This design was run with a modified .lib file in place of the original IHP SG13G2 PDK's. Gate delays, capacitances and power were changed (see the excerpt below), so these are not the results of the original IHP SG13G2. The PDK's .lef, .gds and wire RC files are unchanged.

<file path="config.mk">
export PLATFORM = ihp-sg13g2
export DESIGN_NAME = alu_flag_stage
export DESIGN_NICKNAME = d
export VERILOG_FILES = /design/src/rtl/alu_flag_pkg.sv /design/src/rtl/flag_skid_buf.sv /design/src/rtl/alu_flag_stage.sv
export SDC_FILE = /design/constraint.sdc
export NUM_CORES = 1
export LEC_CHECK = 0
export ABC_AREA = 1
export BUFFER_PORTS_ARGS = -buffer_cell sg13g2_buf_2
export CAP_MARGIN = 10
export CORE_ASPECT_RATIO = 1.1
export CORE_MARGIN = 35
export CORE_UTILIZATION = 45
export DETAILED_ROUTE_END_ITERATION = 10
export LIB_FILES = /design/modified/sg13g2_stdcell_typ_1p20V_25C.lib
export PLACE_DENSITY = 0.68
export SYNTH_ARGS = -nofsm -noshare
export SYNTH_HDL_FRONTEND = slang
export SYNTH_HIERARCHICAL = 1
export SYNTH_SLANG_ARGS = --single-unit
export TNS_END_PERCENT = 20
</file>
<file path="constraint.sdc">
create_clock -name clk -period 2.81 [get_ports clk]
set_clock_uncertainty 0.2 [all_clocks]
set_input_delay 0.843 -clock clk [delete_from_list [all_inputs] [get_ports clk]]
set_output_delay 0.843 -clock clk [all_outputs]
set_load 0.01 [all_outputs]
</file>
<file path="src/rtl/alu_flag_pkg.sv">
// Shared constants for the ALU flag stage: flag bit positions, condition codes,
// skid-buffer state encoding and the condition evaluator.
package alu_flag_pkg;

   localparam int unsigned FLAGS_W = 5;

   localparam int unsigned FLAG_S = 0;
   localparam int unsigned FLAG_Z = 1;
   localparam int unsigned FLAG_C = 2;
   localparam int unsigned FLAG_P = 3;
   localparam int unsigned FLAG_V = 4;

   localparam logic [3:0] COND_EQ = 4'd0;
   localparam logic [3:0] COND_NE = 4'd1;
   localparam logic [3:0] COND_CS = 4'd2;
   localparam logic [3:0] COND_CC = 4'd3;
   localparam logic [3:0] COND_MI = 4'd4;
   localparam logic [3:0] COND_PL = 4'd5;
   localparam logic [3:0] COND_VS = 4'd6;
   localparam logic [3:0] COND_VC = 4'd7;
   localparam logic [3:0] COND_PE = 4'd8;
   localparam logic [3:0] COND_PO = 4'd9;
   localparam logic [3:0] COND_GE = 4'd10;
   localparam logic [3:0] COND_LT = 4'd11;
   localparam logic [3:0] COND_GT = 4'd12;
   localparam logic [3:0] COND_LE = 4'd13;
   localparam logic [3:0] COND_AL = 4'd14;
   localparam logic [3:0] COND_NV = 4'd15;

   localparam logic [1:0] ST_EMPTY = 2'd0;
   localparam logic [1:0] ST_ONE   = 2'd1;
   localparam logic [1:0] ST_TWO   = 2'd2;

   function automatic logic cond_eval(input logic [3:0] sel, input logic [FLAGS_W-1:0] f);
      logic s, z, c, p, v, r;
      s = f[FLAG_S];
      z = f[FLAG_Z];
      c = f[FLAG_C];
      p = f[FLAG_P];
      v = f[FLAG_V];
      r = 1'b0;
      case (sel)
         COND_EQ: r = z;
         COND_NE: r = !z;
         COND_CS: r = c;
         COND_CC: r = !c;
         COND_MI: r = s;
         COND_PL: r = !s;
         COND_VS: r = v;
         COND_VC: r = !v;
         COND_PE: r = p;
         COND_PO: r = !p;
         COND_GE: r = (s == v);
         COND_LT: r = (s != v);
         COND_GT: r = !z && (s == v);
         COND_LE: r = z || (s != v);
         COND_AL: r = 1'b1;
         default: r = 1'b0;
      endcase
      return r;
   endfunction

endpackage

</file>
<file path="src/rtl/flag_skid_buf.sv">
// Two-entry valid/ready skid buffer; head entry drives the output, ready is registered.
module flag_skid_buf
   import alu_flag_pkg::*;
#(
   parameter int unsigned W = 21
) (
   input  logic         clk,
   input  logic         rst_n,
   input  logic         in_valid,
   output logic         in_ready,
   input  logic [W-1:0] in_data,
   output logic         out_valid,
   input  logic         out_ready,
   output logic [W-1:0] out_data
);

   logic [1:0]   state_q, state_d;
   logic [W-1:0] head_d, tail_q, tail_d;
   logic         push, pop;

   assign push = in_valid && in_ready;
   assign pop  = out_valid && out_ready;

   // Next state and entry steering; tail only ever feeds the head on a pop from TWO
   always_comb begin
      state_d = state_q;
      head_d  = out_data;
      tail_d  = tail_q;
      case (state_q)
         ST_EMPTY: begin
            if (push) begin
               state_d = ST_ONE;
               head_d  = in_data;
            end
         end
         ST_ONE: begin
            if (push && pop) begin
               head_d = in_data;
            end else if (push) begin
               state_d = ST_TWO;
               tail_d  = in_data;
            end else if (pop) begin
               state_d = ST_EMPTY;
            end
         end
         ST_TWO: begin
            if (pop) begin
               state_d = ST_ONE;
               head_d  = tail_q;
            end
         end
         default: state_d = ST_EMPTY;
      endcase
   end

   always_ff @(posedge clk) begin
      if (!rst_n) begin
         state_q   <= ST_EMPTY;
         in_ready  <= 1'b1;
         out_valid <= 1'b0;
         out_data  <= '0;
         tail_q    <= '0;
      end else begin
         state_q   <= state_d;
         in_ready  <= (state_d != ST_TWO);
         out_valid <= (state_d != ST_EMPTY);
         out_data  <= head_d;
         tail_q    <= tail_d;
      end
   end

endmodule

</file>
<file path="src/rtl/alu_flag_stage.sv">
// Registered ALU output stage: skid buffer, retired flags, branch condition and sticky overflow.
// Optional event counters enabled by defining ALU_FLAG_STATS_EN.
module alu_flag_stage
   import alu_flag_pkg::*;
#(
   parameter int unsigned DATA_W = 16,
   parameter int unsigned CNT_W  = 8
) (
   input  logic               clk,
   input  logic               rst_n,
   input  logic               in_valid,
   output logic               in_ready,
   input  logic [DATA_W-1:0]  in_sum,
   input  logic [FLAGS_W-1:0] in_flags,
   output logic               out_valid,
   input  logic               out_ready,
   output logic [DATA_W-1:0]  out_sum,
   output logic [FLAGS_W-1:0] out_flags,
   input  logic [3:0]         cond_sel,
   output logic               cond_true,
`ifdef ALU_FLAG_STATS_EN
   output logic [CNT_W-1:0]   ovf_count,
   output logic [CNT_W-1:0]   carry_count,
`endif
   output logic [FLAGS_W-1:0] arch_flags,
   output logic               sticky_ovf,
   input  logic               sticky_clr
);

   localparam int unsigned BUF_W = DATA_W + FLAGS_W;

   logic [BUF_W-1:0] buf_out;
   logic             retire;

   if (CNT_W == 0) begin : g_bad_cnt_w
      $error("CNT_W must be nonzero");
   end

   flag_skid_buf #(.W(BUF_W)) u_buf (
      .clk       (clk),
      .rst_n     (rst_n),
      .in_valid  (in_valid),
      .in_ready  (in_ready),
      .in_data   ({in_flags, in_sum}),
      .out_valid (out_valid),
      .out_ready (out_ready),
      .out_data  (buf_out)
   );

   assign out_sum   = buf_out[DATA_W-1:0];
   assign out_flags = buf_out[BUF_W-1:DATA_W];
   assign retire    = out_valid && out_ready;
   assign cond_true = cond_eval(cond_sel, arch_flags);

   // Retired flags and sticky overflow; a retiring overflow beats a clear
   always_ff @(posedge clk) begin
      if (!rst_n) begin
         arch_flags <= '0;
         sticky_ovf <= 1'b0;
      end else begin
         if (retire) begin
            arch_flags <= out_flags;
         end
         if (retire && out_flags[FLAG_V]) begin
            sticky_ovf <= 1'b1;
         end else if (sticky_clr) begin
            sticky_ovf <= 1'b0;
         end
      end
   end

`ifdef ALU_FLAG_STATS_EN
   logic ovf_inc, carry_inc;

   assign ovf_inc   = retire && out_flags[FLAG_V];
   assign carry_inc = retire && out_flags[FLAG_C];

   // Saturating counters; clear then increment in one cycle yields 1
   always_ff @(posedge clk) begin
      if (!rst_n) begin
         ovf_count   <= '0;
         carry_count <= '0;
      end else begin
         if (sticky_clr) begin
            ovf_count <= CNT_W'(ovf_inc);
         end else if (ovf_inc && (ovf_count != '1)) begin
            ovf_count <= ovf_count + CNT_W'(1);
         end
         if (sticky_clr) begin
            carry_count <= CNT_W'(carry_inc);
         end else if (carry_inc && (carry_count != '1)) begin
            carry_count <= carry_count + CNT_W'(1);
         end
      end
   end
`endif

endmodule

</file>
<file path="ihp-sg13g2_excerpts/config.mk">
# From ihp-sg13g2/config.mk (excerpt)
# A value set with ?= is a default, which the design's own settings replace.
export DONT_USE_CELLS += \
sg13g2_lgcp_1 \
sg13g2_sighold \
sg13g2_slgcp_1 \
sg13g2_dfrbp_2
export CORE_MARGIN ?= 17.5
export PLACE_DENSITY ?= 0.65
export MIN_ROUTING_LAYER    ?= Metal2
export MAX_ROUTING_LAYER    ?= Metal5
</file>
<file path="ihp-sg13g2_excerpts/tech.lef">
# From ihp-sg13g2/lef/sg13g2_tech.lef (excerpt)
LAYER Metal1
  TYPE ROUTING ;
  DIRECTION HORIZONTAL ;
  PITCH 0.42 ;
  WIDTH 0.16 ;
END Metal1
LAYER Metal2
  TYPE ROUTING ;
  DIRECTION VERTICAL ;
  PITCH 0.48 ;
  WIDTH 0.20 ;
END Metal2
LAYER Metal3
  TYPE ROUTING ;
  DIRECTION HORIZONTAL ;
  PITCH 0.42 ;
  WIDTH 0.20 ;
END Metal3
LAYER Metal4
  TYPE ROUTING ;
  DIRECTION VERTICAL ;
  PITCH 0.48 ;
  WIDTH 0.20 ;
END Metal4
LAYER Metal5
  TYPE ROUTING ;
  DIRECTION HORIZONTAL ;
  PITCH 0.42 ;
  WIDTH 0.20 ;
END Metal5
# From ihp-sg13g2/lef/sg13g2_stdcell.lef (excerpt)
SITE CoreSite
  CLASS CORE ;
  SIZE 0.48 BY 3.78 ;
END CoreSite
</file>
<file path="ihp-sg13g2_excerpts/setRC.tcl">
# From ihp-sg13g2/setRC.tcl (excerpt)
# kohm/um and pF/um, for estimates until the routed wires are extracted.
set_layer_rc -layer Metal2 -resistance 2.53519E-03 -capacitance 1.69121E-04
set_layer_rc -layer Metal3 -resistance 1.54329E-03 -capacitance 1.82832E-04
set_layer_rc -layer Metal4 -resistance 6.31424E-04 -capacitance 1.66454E-04
set_layer_rc -layer Metal5 -resistance 6.84051E-04 -capacitance 8.57431E-05
set_wire_rc -signal -resistance 2.07259E-03 -capacitance 1.73072E-04
set_wire_rc -clock -resistance 2.48603E-03 -capacitance 1.44812E-04
</file>
<file path="ihp-sg13g2_excerpts/modified/cells.lib">
/* Modified .lib (not the original IHP SG13G2 values) */
/* An excerpt, not the whole library; the values are the modified ones that the flow read. Cells:
   for some kinds of gate, the type with the most instances after synthesis of the first run. Some
   cells of the worst setup path after layout of the first run are included. Delay tables are given
   for some arcs of that path, cut to the rows and columns near its slews and loads. The other
   tables are samples, cut to their first index points. Everything else is left out. */
/* /design/modified/sg13g2_stdcell_typ_1p20V_25C.lib (modified) */
library (sg13g2_stdcell_typ_1p20V_25C) {
  delay_model : table_lookup;
  capacitive_load_unit (1,pf);
  leakage_power_unit : "1pW";
  time_unit : "1ns";
  voltage_unit : "1V";
  nom_voltage : 1.2;
  power_lut_template (POWER_7x7ds1) {
    variable_1 : input_transition_time;
    variable_2 : total_output_net_capacitance;
  }
  lu_table_template (TIMING_DELAY_7x7ds1) {
    variable_1 : input_net_transition;
    variable_2 : total_output_net_capacitance;
  }
  power_lut_template (passive_POWER_7x1ds1) {
    variable_1 : input_transition_time;
  }
  cell (sg13g2_a21oi_1) {
    area : 9.072;
    cell_leakage_power : 106.464;
    pin (Y) {
      direction : "output";
      function : "!((A1*A2)+B1)";
      max_capacitance : 0.3;
      timing () {
        related_pin : "A1";
        timing_sense : negative_unate;
        timing_type : combinational;
        cell_rise (TIMING_DELAY_7x7ds1) {
          index_1 ("0.0186, 0.0966, 0.174");
          index_2 ("0.001, 0.0234, 0.039");
          values ( \
            "0.0501939, 0.191212, 0.287548", \
            "0.0777331, 0.225943, 0.322732", \
            "0.0928082, 0.255144, 0.353164" \
          );
        }
      }
    }
    pin (A1) {
      direction : "input";
      capacitance : 0.00259197;
    }
    pin (A2) {
      direction : "input";
      capacitance : 0.00262256;
    }
    pin (B1) {
      direction : "input";
      capacitance : 0.00247533;
    }
  }
  cell (sg13g2_buf_2) {
    area : 9.072;
    pin (X) {
      direction : "output";
      function : "A";
      max_capacitance : 0.6;
      timing () {
        related_pin : "A";
        timing_sense : positive_unate;
        timing_type : combinational;
        cell_fall (TIMING_DELAY_7x7ds1) {
          index_1 ("0.0186, 0.0966");
          index_2 ("0.001, 0.0468, 0.078");
          values ( \
            "0.0659315, 0.132373, 0.170322", \
            "0.105115, 0.172961, 0.211002" \
          );
        }
      }
    }
    pin (A) {
      direction : "input";
      capacitance : 0.0024883;
    }
  }
  cell (sg13g2_buf_8) {
    area : 23.5872;
    cell_leakage_power : 588.787;
    pin (X) {
      direction : "output";
      function : "A";
      max_capacitance : 2.4;
      internal_power () {
        related_pin : "A";
        rise_power (POWER_7x7ds1) {
          index_1 ("0.0186, 0.0966, 0.174");
          index_2 ("0.001, 0.1872, 0.312");
          values ( \
            "0.0398585, 0.0444171, 0.0446476", \
            "0.0390733, 0.0422277, 0.0433184", \
            "0.039564, 0.0415675, 0.0418165" \
          );
        }
      }
    }
    pin (A) {
      direction : "input";
      capacitance : 0.00813749;
    }
  }
  cell (sg13g2_dfrbpq_1) {
    area : 48.9888;
    cell_leakage_power : 342.046;
    pin (Q) {
      direction : "output";
      function : "IQ";
      max_capacitance : 0.3;
      timing () {
        related_pin : "CLK";
        timing_sense : non_unate;
        timing_type : rising_edge;
        cell_rise (TIMING_DELAY_7x7ds1) {
          index_1 ("0.0186, 0.0966");
          index_2 ("0.001, 0.0234, 0.039");
          values ( \
            "0.135991, 0.192754, 0.230439", \
            "0.168678, 0.225941, 0.263727" \
          );
        }
      }
    }
    pin (CLK) {
      direction : "input";
      capacitance : 0.00335131;
      internal_power () {
        rise_power (passive_POWER_7x1ds1) {
          index_1 ("0.0186, 0.0966, 0.174");
          values ( \
            "0.00872697, 0.0084218, 0.00844265" \
          );
        }
      }
    }
    pin (D) {
      direction : "input";
      capacitance : 0.00171774;
    }
    pin (RESET_B) {
      direction : "input";
      capacitance : 0.00615486;
    }
    ff (IQ,IQN) {
      clear : "RESET_B'";
      clocked_on : "CLK";
      next_state : "D";
    }
  }
  cell (sg13g2_inv_1) {
    area : 5.4432;
    cell_leakage_power : 30.8716;
    pin (Y) {
      direction : "output";
      function : "!(A)";
      max_capacitance : 0.3;
      timing () {
        related_pin : "A";
        timing_sense : negative_unate;
        timing_type : combinational;
        cell_fall (TIMING_DELAY_7x7ds1) {
          index_1 ("0.0186, 0.0966");
          index_2 ("0.001, 0.0234");
          values ( \
            "0.013521, 0.0490608", \
            "0.0269853, 0.080138" \
          );
        }
      }
    }
    pin (A) {
      direction : "input";
      capacitance : 0.00332624;
    }
  }
  cell (sg13g2_nand2_1) {
    area : 7.2576;
    cell_leakage_power : 40.6228;
    pin (Y) {
      direction : "output";
      function : "!(A*B)";
      max_capacitance : 0.3;
      timing () {
        related_pin : "A";
        timing_sense : negative_unate;
        timing_type : combinational;
        cell_fall (TIMING_DELAY_7x7ds1) {
          index_1 ("0.0186, 0.0966, 0.174");
          index_2 ("0.001, 0.0234, 0.039");
          values ( \
            "0.0283403, 0.116693, 0.17661", \
            "0.0497553, 0.155663, 0.216366", \
            "0.0618263, 0.189126, 0.253979" \
          );
        }
      }
    }
    pin (A) {
      direction : "input";
      capacitance : 0.00343426;
    }
    pin (B) {
      direction : "input";
      capacitance : 0.00354396;
    }
  }
  cell (sg13g2_nor2_1) {
    area : 7.2576;
    cell_leakage_power : 76.2896;
    pin (Y) {
      direction : "output";
      function : "!(A+B)";
      max_capacitance : 0.3;
      timing () {
        related_pin : "B";
        timing_sense : negative_unate;
        timing_type : combinational;
        cell_rise (TIMING_DELAY_7x7ds1) {
          index_1 ("0.0186, 0.0966");
          index_2 ("0.001, 0.0234");
          values ( \
            "0.0248106, 0.117519", \
            "0.0408228, 0.142232" \
          );
        }
      }
      internal_power () {
        related_pin : "B";
        rise_power (POWER_7x7ds1) {
          index_1 ("0.0186, 0.0966");
          index_2 ("0.001, 0.0234, 0.039");
          values ( \
            "0.00236173, 0.00280347, 0.00280612", \
            "0.00227354, 0.00253567, 0.00257322" \
          );
        }
      }
    }
    pin (A) {
      direction : "input";
      capacitance : 0.003588;
    }
    pin (B) {
      direction : "input";
      capacitance : 0.00344449;
    }
  }
  cell (sg13g2_nor2b_2) {
    area : 12.7008;
    pin (Y) {
      direction : "output";
      function : "!(A+!B_N)";
      max_capacitance : 0.6;
      timing () {
        related_pin : "A";
        timing_sense : negative_unate;
        timing_type : combinational;
        cell_fall (TIMING_DELAY_7x7ds1) {
          index_1 ("0.0186, 0.0966");
          index_2 ("0.001, 0.0468");
          values ( \
            "0.0140365, 0.0533483", \
            "0.0275068, 0.0856884" \
          );
        }
      }
    }
    pin (A) {
      direction : "input";
      capacitance : 0.00669255;
    }
    pin (B_N) {
      direction : "input";
      capacitance : 0.00316295;
    }
  }
  cell (sg13g2_nor3_1) {
    area : 9.072;
    pin (Y) {
      direction : "output";
      function : "!(A+B+C)";
      max_capacitance : 0.3;
      timing () {
        related_pin : "C";
        timing_sense : negative_unate;
        timing_type : combinational;
        cell_fall (TIMING_DELAY_7x7ds1) {
          index_1 ("0.0186, 0.0966");
          index_2 ("0.001, 0.0234, 0.039");
          values ( \
            "0.0167049, 0.0513149, 0.0745584", \
            "0.0331964, 0.0836101, 0.108974" \
          );
        }
      }
    }
    pin (A) {
      direction : "input";
      capacitance : 0.00355296;
    }
    pin (B) {
      direction : "input";
      capacitance : 0.00356627;
    }
    pin (C) {
      direction : "input";
      capacitance : 0.00342054;
    }
  }
  cell (sg13g2_tiehi) {
    area : 7.2576;
    cell_leakage_power : 54.0015;
    pin (L_HI) {
      direction : "output";
      function : "1";
    }
  }
  cell (sg13g2_xnor2_1) {
    area : 14.5152;
    cell_leakage_power : 112.965;
    pin (Y) {
      direction : "output";
      function : "!(A^B)";
      max_capacitance : 0.3;
      timing () {
        related_pin : "A";
        timing_sense : non_unate;
        timing_type : combinational;
        cell_rise (TIMING_DELAY_7x7ds1) {
          index_1 ("0.0186, 0.0966, 0.174");
          index_2 ("0.001, 0.0234");
          values ( \
            "0.0337256, 0.115577", \
            "0.0508014, 0.135521", \
            "0.0614093, 0.152748" \
          );
        }
      }
    }
    pin (A) {
      direction : "input";
      capacitance : 0.00663371;
    }
    pin (B) {
      direction : "input";
      capacitance : 0.00600421;
    }
  }
}
</file>
(results with the modified .lib)
### Cells and area after synthesis of the first run, for the excerpt's cell types

Instances and area
* nor2_1: number 91, total area 660.4 um^2
* nor3_1: number 69, total area 626.0 um^2
* dfrbpq_1: number 52, total area 2547.4 um^2
* inv_1: number 31, total area 168.7 um^2
* a21oi_1: number 24, total area 217.7 um^2
* buf_8: number 14, total area 330.2 um^2
* nand2_1: number 6, total area 43.5 um^2
* nor2b_2: number 4, total area 50.8 um^2
* tiehi: number 2, total area 14.5 um^2
* xnor2_1: number 1, total area 14.5 um^2
* types not in the excerpt (10): number 60, total area 580.6 um^2
* total: number 354, total area 5254.5 um^2

### Slew, load and delay along the final worst setup path of the first run

Loads are pin plus wire capacitance. Wire resistance can move a delay away from a plain table lookup.

* path kind: input to output
* input arrival: 0.8430 ns

Arc by arc
* buf_2: arc A to X, edge in and out fall to fall, input wire delay 0.0001 ns, input transition 0.0002 ns, load 0.0218 pF, cell delay 0.0866 ns
* inv_1: arc A to Y, edge in and out fall to rise, input wire delay 0.0002 ns, input transition 0.0483 ns, load 0.0086 pF, cell delay 0.0358 ns
* nor3_1: arc C to Y, edge in and out rise to fall, input wire delay 0.0000 ns, input transition 0.0317 ns, load 0.0039 pF, cell delay 0.0243 ns
* nor2_1: arc B to Y, edge in and out fall to rise, input wire delay 0.0000 ns, input transition 0.0306 ns, load 0.0074 pF, cell delay 0.0540 ns
* inv_1: arc A to Y, edge in and out rise to fall, input wire delay 0.0001 ns, input transition 0.0544 ns, load 0.0068 pF, cell delay 0.0310 ns
* nor2_1: arc B to Y, edge in and out fall to rise, input wire delay 0.0001 ns, input transition 0.0223 ns, load 0.0104 pF, cell delay 0.0644 ns
* nor2b_2: arc A to Y, edge in and out rise to fall, input wire delay 0.0002 ns, input transition 0.0701 ns, load 0.0078 pF, cell delay 0.0306 ns
* nor2_2: arc B to Y, edge in and out fall to rise, input wire delay 0.0000 ns, input transition 0.0206 ns, load 0.0041 pF, cell delay 0.0287 ns
* nand2_1: arc A to Y, edge in and out rise to fall, input wire delay 0.0000 ns, input transition 0.0242 ns, load 0.0038 pF, cell delay 0.0412 ns
* nor2b_1: arc A to Y, edge in and out fall to rise, input wire delay 0.0000 ns, input transition 0.0321 ns, load 0.0043 pF, cell delay 0.0414 ns
* inv_1: arc A to Y, edge in and out rise to fall, input wire delay 0.0000 ns, input transition 0.0383 ns, load 0.0031 pF, cell delay 0.0206 ns
* buf_2: arc A to X, edge in and out fall to fall, input wire delay 0.0000 ns, input transition 0.0132 ns, load 0.0144 pF, cell delay 0.0825 ns

* arrival time: 1.3852 ns
* data required time: 1.7670 ns
* slack: 0.3818 ns

(results with the modified .lib)
==> results of run 1 <==
[layout make-up]
type | instances | area (um2)
multi-input cells | 244 | 2090
inverters | 38 | 227
clock buffers | 13 | 189
flip-flops and latches | 52 | 2550
fillers | 684 | 5110
repair buffers | 84 | 717
tie cells | 52 | 377
[metal layers]
layer / vias up / global-route usage (%) / part of all wire, %
Metal5: - / 0 / 0
Metal2: 1013 / 11.7 / 55
Metal3: 20 / 6.93 / 44
Metal1: 1359 / - / -
Metal4: 0 / 0 / 1.3
[worst max-delay path, cell delays in order]
cell and delay, ns:
buf_2 0.09, inv_1 0.04, nor3_1 0.02, nor2_1 0.05, inv_1 0.03, nor2_1 0.06
nor2b_2 0.03, nor2_2 0.03, nand2_1 0.04, nor2b_1 0.04, inv_1 0.02, buf_2 0.08
[cells in the final DEF (no fill, tap or decap), drive strengths merged]
master	instances
a21oi	25
buf	97
dfrbpq	52
inv	38
nand2	8
nand3	1
nor2	102
nor2b	37
nor3	69
tiehi	52
xnor2	1
xor2	1
[final timing paths]
check / from / end / slack [ns] / depth (start not counted)
worst min-delay path: u_buf/tail_q[19]$_SDFFE_PN0P_ / u_buf/tail_q[19]$_SDFFE_PN0P_ / 0.06 / 2
worst max-delay path: cond_sel[2] / cond_true / 0.38 / 12
worst min register to register: u_buf/tail_q[19]$_SDFFE_PN0P_ / u_buf/tail_q[19]$_SDFFE_PN0P_ / 0.06 / 2
worst max register to register: u_buf/state_q[1]$_SDFF_PN0_ / u_buf/out_data[12]$_SDFFE_PN0P_ / 1.41 / 9
[sequential cells by signal, summed over array words and instances, names as in the netlist]
register	cells
u_buf/in_ready	1
u_buf/state_q	2
u_buf/tail_q	21
u_buf/out_valid	1
u_buf/out_data	21
arch_flags	5
sticky_ovf	1
[cells by family after synthesis]
family,Yosys count
flops,52
compound gates,25
buf+inv,56
other cells,2
xor+xnor,2
simple gates,217
[report_power, final]
part	total, mW	internal (mW)	switching (mW)
sequential	0.879	0.854	0.0254
clock	0.366	0.183	0.183
combinational	0.265	0.115	0.150
==> out/results.tsv, run 1 <==
metric	value	unit
start_util	46.7	%
cp-end-kind	output port	
worst_pin_slew	0.203	ns
ys_warn_count	4	
report.final.slew_viol_count	0	
fin_crit_sh	86.4	%
core	11300	um2
io_buffer_count	59	
fin_crit	2.43	ns
ant_nets	0	
postCtsSetupBuffers	0	
power	1.51	mW
final_cells	483	
holdBufCountCts	0	
cts_tree	built	
well_tap_count	0	
areaGrowthSynthToFinish	17.0	%
peakVddDrop	2.27	mV
required	1.77	ns
place_inst	470	
hpwl	8.49	mm
synth_seq_cells	52	
setup_viol	0	
outcome	complete, no violations	
fp.dieH	183	um
synth_xor_area_share	0.552	%
avgSynthCellArea	14.8	um2
detailedRoute.firstPassIterationCount	4	
dp_slack	0.372	ns
htree_levels	3	
via_per_inst	4.95	
grt_max_degree	9	
cts_root_buf	buf_4	
wl_per_cell	21.5	um
gp_congestion	0.519	
metal4WireLength	134	um
synth_compound_area_share	4.42	%
ys.flop_type	dfrbpq_1	
crit_type	in -> out	
synth_comb_area_leader	simple AND/OR/NAND/NOR gates	
design_area	6150	um2
synth_top_area_cell	dfrbpq_1	
metal3_length	4.54	mm
grt_first_pass_wirelength	16.3	mm
n_antenna_cell	0	
yosysMostFrequentCell	nor2_1	
synthTopCellsByArea	dfrbpq_1 (48%), nor2_1 (13%), nor3_1 (12%)	
ys_top_cells_by_count	nor2_1 (91), nor3_1 (69), dfrbpq_1 (52), nor2b_1 (33), inv_1 (31)	
clk_pin_slew_worst_paths	0.06	ns
grtUsageTotal	4.51	%
hp-class	reg -> reg	
grt_antenna_before_repair	0	
muxShareOfSynthArea	0	%
clk-insertion-delay-late	0.27	ns
fin_tns_setup	0	ns
powerDensity	245	nW/um2
wl_metal2	5.70	mm
via_count	2392	
relSlewSlack	91.9	%
hold_slack	0.0576	ns
grt-ovfl-total	0	
synth-simple-area-share	34.8	%
drt-total-wl	10.4	mm
yosysSeqAreaShare	48.5	%
clock_path_buffers	2	
row_count	29	
cts_resized	0	
rsz0062_at_grt	false	
dieArea	31700	um2
final_nets	511	
cts.sinks	52	
drtIter0Drc	64	
drive_gt1_share	20.1	%
fmax	412	MHz
crit_path_start_kind	primary input	
power.leakage	303	nW
pin_count	60	
utilization	54.6	%
place_area	5960	um2
drv_cap	0	
die_w	173	um
critical_path_arrival	1.39	ns
setup_ws	0.382	ns
yosys.area.top_type_share	48.5	%
synth_area	5250	um2
grt_pass1_vias	2552	
synth.distinct_cells	20	
drv_fanout	0	
hold_viol	0	
critPathMaxFanout	5	
syn_inst	354	
drc	0	
numCtsBuffers	9	
No activity file was read; power rests on OpenSTA's default activity.
==> inputs of run 2 (changes only) <==
==> constraint.sdc (replaced) <==
create_clock -name clk -period 2.81 [get_ports clk]
set_clock_uncertainty 0.2 [all_clocks]
set_input_delay 0.281 -clock clk [delete_from_list [all_inputs] [get_ports clk]]
set_output_delay 0.281 -clock clk [all_outputs]
set_load 0.01 [all_outputs]
(results with the modified .lib)
==> run 2 against run 1 <==
Cell count grew 4.8%. Wire length fell by 0.44%. Flip-flop and latch count unchanged. Via count is 4.2% higher. Design area is 6.0% higher. Sequential power about the same. Non-clock buffer count increased by 23. Utilization is 3.3 points higher. Clock power shrank 2%. Total power up 0.91%. Die area is the same. Critical path depth fell by 3. Highest routed layer unchanged.
==> out/results.tsv, run 2 (same netlist as run 1, synthesis figures left out) <==
metric	value	unit
critical_path_arrival	1.47	ns
fin_crit	1.52	ns
clock_path_buffers	2	
drc	0	
drt-total-wl	10.3	mm
power_frac_comb	18.6	%
relSlewSlack	91.8	%
reg_top3	u_buf/out_data (21), u_buf/tail_q (21), arch_flags (5)	
drv_fanout	0	
clk_pin_slew_worst_paths	0.06	ns
setup_viol	0	
seqPwrFrac	57.8	%
grtUsageTotal	4.42	%
power_frac_clock	23.6	%
grt_first_pass_wirelength	16.1	mm
final_nets	534	
postCtsSetupBuffers	0	
power.leakage	292	nW
drtIter0Drc	72	
via_per_inst	4.93	
multi_input_comb_area	2090	um2
peakVddDrop	1.45	mV
startpoint	u_buf/out_valid$_SDFF_PN0_	
well_tap_count	0	
core	11300	um2
pin_count	60	
drive_gt1_share	19.2	%
row_count	29	
power	1.52	mW
layout_common_cells	nor2_1 (91), nor3_1 (69), buf_2 (59)	
detailedRoute.firstPassIterationCount	4	
gp_congestion	0.518	
hpwl	8.37	mm
drv_cap	0	
utilization	57.9	%
grt_pass1_vias	2586	
outcome	complete, no violations	
fp.dieH	183	um
rsz0062_at_grt	false	
numCtsBuffers	9	
cts_root_buf	buf_4	
min_path_cells	4	
io_buffer_count	59	
dieArea	31700	um2
via_count	2493	
rr_startpoint	u_buf/out_valid$_SDFF_PN0_	
grt-ovfl-total	0	
worstHoldStart	sticky_clr	
crit_type	reg -> reg	
wl_per_cell	20.4	um
fin_crit_sh	54.2	%
min_to	sticky_ovf$_SDFFE_PN0P_	
grt_antenna_before_repair	0	
clk-insertion-delay-late	0.26	ns
cts_tree	built	
hold_viol	0	
fmax	657	MHz
worstRegToRegCells	9	
n_antenna_cell	0	
cp-end-kind	flop	
areaGrowthSynthToFinish	24.0	%
fin_tns_setup	0	ns
p_switching	0.354	mW
r2r_setup_slack	1.29	ns
seqCellArea	2550	um2
worst_pin_slew	0.204	ns
critPathMaxFanout	8	
htree_levels	3	
ant_nets	0	
report.final.slew_viol_count	0	
timing.rr.end	u_buf/tail_q[15]$_SDFFE_PN0P_	
nFillCells	641	
grt_max_degree	9	
p_int	1.17	mW
hp-class	in -> reg	
final_common_cell	nor2_1	
cts.sinks	52	
die_w	173	um
start_util	46.7	%
hold_slack	0.0223	ns
crit_path_start_kind	flop	
swShare	23.2	%
powerDensity	234	nW/um2
required	2.76	ns
-- run 2: cell count changes in the layout (fill, tap and decap cells not counted) --
cell           before  now
buf_1              25   26
dlygate4sd3_1       0   22
-- run 2: metal layers --
metal / vias to the layer above / GRT usage (%) / routed length [um]
Metal3: 21 / 6.86 / 4550
Metal5: - / 0 / 0
Metal2: 1062 / 11.3 / 5660
Metal1: 1410 / - / -
Metal4: 0 / 0 / 123
-- run 2: worst max-delay path by stage --
stage	slack [ns]	cells past startpoint	end
after floorplan	1.74	10	cond_true
after global placement	1.14	10	u_buf/tail_q[12]$_SDFFE_PN0P_
after detailed placement	1.10	10	u_buf/tail_q[15]$_SDFFE_PN0P_
after CTS	1.27	7	u_buf/tail_q[15]$_SDFFE_PN0P_
after global routing	1.14	7	u_buf/tail_q[17]$_SDFFE_PN0P_
final	1.29	9	u_buf/tail_q[15]$_SDFFE_PN0P_
-- run 2: worst max-delay path, cell delays in order (launching register included) --
cell      delay, ns
dfrbpq_1       0.17
inv_1          0.02
nor2_1         0.05
nor2b_2        0.06
nor2b_2        0.10
buf_1          0.19
buf_1          0.24
buf_1          0.24
nor2_1         0.06
nor3_1         0.08
-- run 2: stage by stage --
stage,area [um2],setup WS [ns],cells
after detailed placement,5970,1.10,471
after floorplan,5620,1.74,404
final,6520,1.29,506
after global placement,5970,1.14,471
after CTS,6520,1.27,506
after global routing,6520,1.14,506
-- run 2: final cells by class --
class / instances / area share, %
flip-flops and latches: 52 / 39.1
multi-input cells: 244 / 32.1
repair buffers: 107 / 16.6
tie cells: 52 / 5.79
inverters: 38 / 3.48
clock buffers: 13 / 2.90
-- run 2: power by group through the flow --
stage / logic, mW / registers, mW / clock network [mW]
final: 0.284 / 0.880 / 0.360
after global routing: 0.317 / 0.884 / 0.400
after CTS: 0.288 / 0.881 / 0.372
after detailed placement: 0.268 / 0.894 / 0
after global placement: 0.263 / 0.892 / 0
after floorplan: 0.190 / 0.897 / 0
-- run 2: what timing repair did --
action / CTS / global route
endpoints found under the hold margin: 24 / 0
hold buffers: 22 / 0
gates resized for setup: 0 / 0
==> inputs of run 3 (changes only) <==
- clock period: 2.81 -> 1.6 ns (I/O delays scaled with it)
(results with the modified .lib)
==> run 3 against run 2 <==
Worst hold slack gained 0.037 ns. Largest power group unchanged. Global-route usage grew 0.091 points. Cell count increased by 1.4%. Sequential power grew 76%. Via count is 0.88% lower. Combinational power is 81% higher.
==> out/results.tsv, run 3 (same netlist as run 1, synthesis figures left out) <==
metric	value	unit
r2r_setup_slack	0.28	ns
drive_gt1_share	18.9	%
grt_pass1_vias	2581	
fmax	651	MHz
grt_max_degree	9	
crit_type	in -> reg	
n_antenna_cell	0	
swShare	23.3	%
min_to	u_buf/tail_q[2]$_SDFFE_PN0P_	
p_int	2.06	mW
report.final.slew_viol_count	0	
io_buffer_count	59	
postCtsSetupBuffers	0	
pin_count	60	
peakVddDrop	4.12	mV
grt_first_pass_wirelength	16.2	mm
numCtsBuffers	9	
row_count	29	
critPathSlowestCell	dlygate4sd3_1	
clock_path_buffers	2	
reg_top3	u_buf/out_data (21), u_buf/tail_q (21), arch_flags (5)	
cp-end-kind	flop	
grtUsageTotal	4.51	%
fin_tns_setup	0	ns
hpwl	8.53	mm
rr_startpoint	u_buf/in_ready$_SDFF_PN1_	
critical_path_arrival	1.50	ns
drt-total-wl	10.6	mm
detailedRoute.firstPassIterationCount	6	
power_frac_comb	19.1	%
dp_slack	0.390	ns
crit_path_start_kind	primary input	
setup_viol	0	
grt_antenna_before_repair	0	
fin_crit	1.54	ns
cts_tree	built	
power.leakage	288	nW
worst_pin_slew	0.206	ns
cts.sinks	52	
hold_viol	0	
worstRegToRegCells	6	
hp-class	reg -> reg	
setup_ws	0.0650	ns
clk_pin_slew_worst_paths	0.06	ns
via_count	2471	
critPathMaxStageDelay	0.41	ns
required	1.56	ns
place_inst	472	
fp.dieH	183	um
final_common_cell	nor2_1	
core	11300	um2
rsz0062_at_grt	false	
fin_crit_sh	95.9	%
powerDensity	406	nW/um2
min_path_cells	2	
layout_common_cells	nor2_1 (91), nor3_1 (69), buf_2 (59)	
hold_slack	0.0589	ns
timing.rr.end	u_buf/tail_q[0]$_SDFFE_PN0P_	
final_cells	513	
clk-insertion-delay-late	0.26	ns
final_nets	541	
power_frac_clock	23.5	%
htree_levels	3	
p_switching	0.626	mW
drtIter0Drc	75	
gp_congestion	0.518	
areaGrowthSynthToFinish	26.0	%
holdBufCountCts	28	
well_tap_count	0	
grt-ovfl-total	0	
cts_root_buf	buf_4	
relSlewSlack	91.8	%
via_per_inst	4.82	
dieArea	31700	um2
cts_resized	0	
seqPwrFrac	57.5	%
outcome	complete, no violations	
critPathMaxFanout	7	
crit_chain	dlygate4sd3_1 > buf_2 > inv_2 > buf_1 > buf_1 > nor3_1 > dlygate4sd3_1	
worstHoldStart	u_buf/tail_q[2]$_SDFFE_PN0P_	
start_util	46.7	%
drv_cap	0	
drc	0	
die_w	173	um
wl_per_cell	20.6	um
drv_fanout	0	
ant_nets	0	
==> run 3: cell count changes in the layout (fill, tap and decap cells not counted) <==
cell           previous run  this run
dlygate4sd3_1            22        28
buf_1                    26        27
==> run 3: power by group through the flow <==
stage / Combinational (mW) / Clock, mW / Sequential (mW)
global placement: 0.464 / 0 / 1.57
CTS: 0.519 / 0.656 / 1.55
floorplan: 0.333 / 0 / 1.57
detailed placement: 0.471 / 0 / 1.57
global route: 0.571 / 0.693 / 1.55
finish: 0.513 / 0.631 / 1.55
==> run 3: metrics by stage <==
stage	area (um2)	total power, mW	util, %
floorplan	5620	1.91	-
global placement	5970	2.03	53.1
detailed placement	5970	2.04	53.1
CTS	6620	2.72	58.8
global route	6620	2.82	58.8
finish	6620	2.69	58.8
==> run 3: final cells by class <==
type | count | area (um2)
sequential | 52 | 2550
tie | 52 | 377
timing repair buffer | 114 | 1190
multi-input combinational | 244 | 2090
inverter | 38 | 227
fill | 638 | 4640
clock buffer | 13 | 189
==> run 3: layer usage <==
layer / GRT usage (%) / vias up / wire, um
Metal4: 0 / 0 / 138
Metal2: 11.6 / 1039 / 5800
Metal3: 6.99 / 13 / 4630
Metal5: 0 / - / 0
Metal1: - / 1419 / -
==> run 3: worst max-delay path: cells and delay by family <==
family | cells | cell delay, ns
simple gates | 1 | 0.05
buf+inv | 6 | 1.30
==> run 3: worst max-delay path by stage <==
stage / endpoint / depth (start not counted) / start / slack [ns]
floorplan: u_buf/out_data[0]$_SDFFE_PN0P_ / 8 / u_buf/out_valid$_SDFF_PN0_ / 0.65
global placement: u_buf/out_data[15]$_SDFFE_PN0P_ / 8 / u_buf/state_q[1]$_SDFF_PN0_ / 0.43
detailed placement: u_buf/tail_q[12]$_SDFFE_PN0P_ / 9 / out_ready / 0.39
CTS: u_buf/tail_q[19]$_SDFFE_PN0P_ / 7 / rst_n / 0.09
global route: u_buf/tail_q[8]$_SDFFE_PN0P_ / 10 / out_ready / 0.03
finish: u_buf/tail_q[0]$_SDFFE_PN0P_ / 7 / rst_n / 0.06
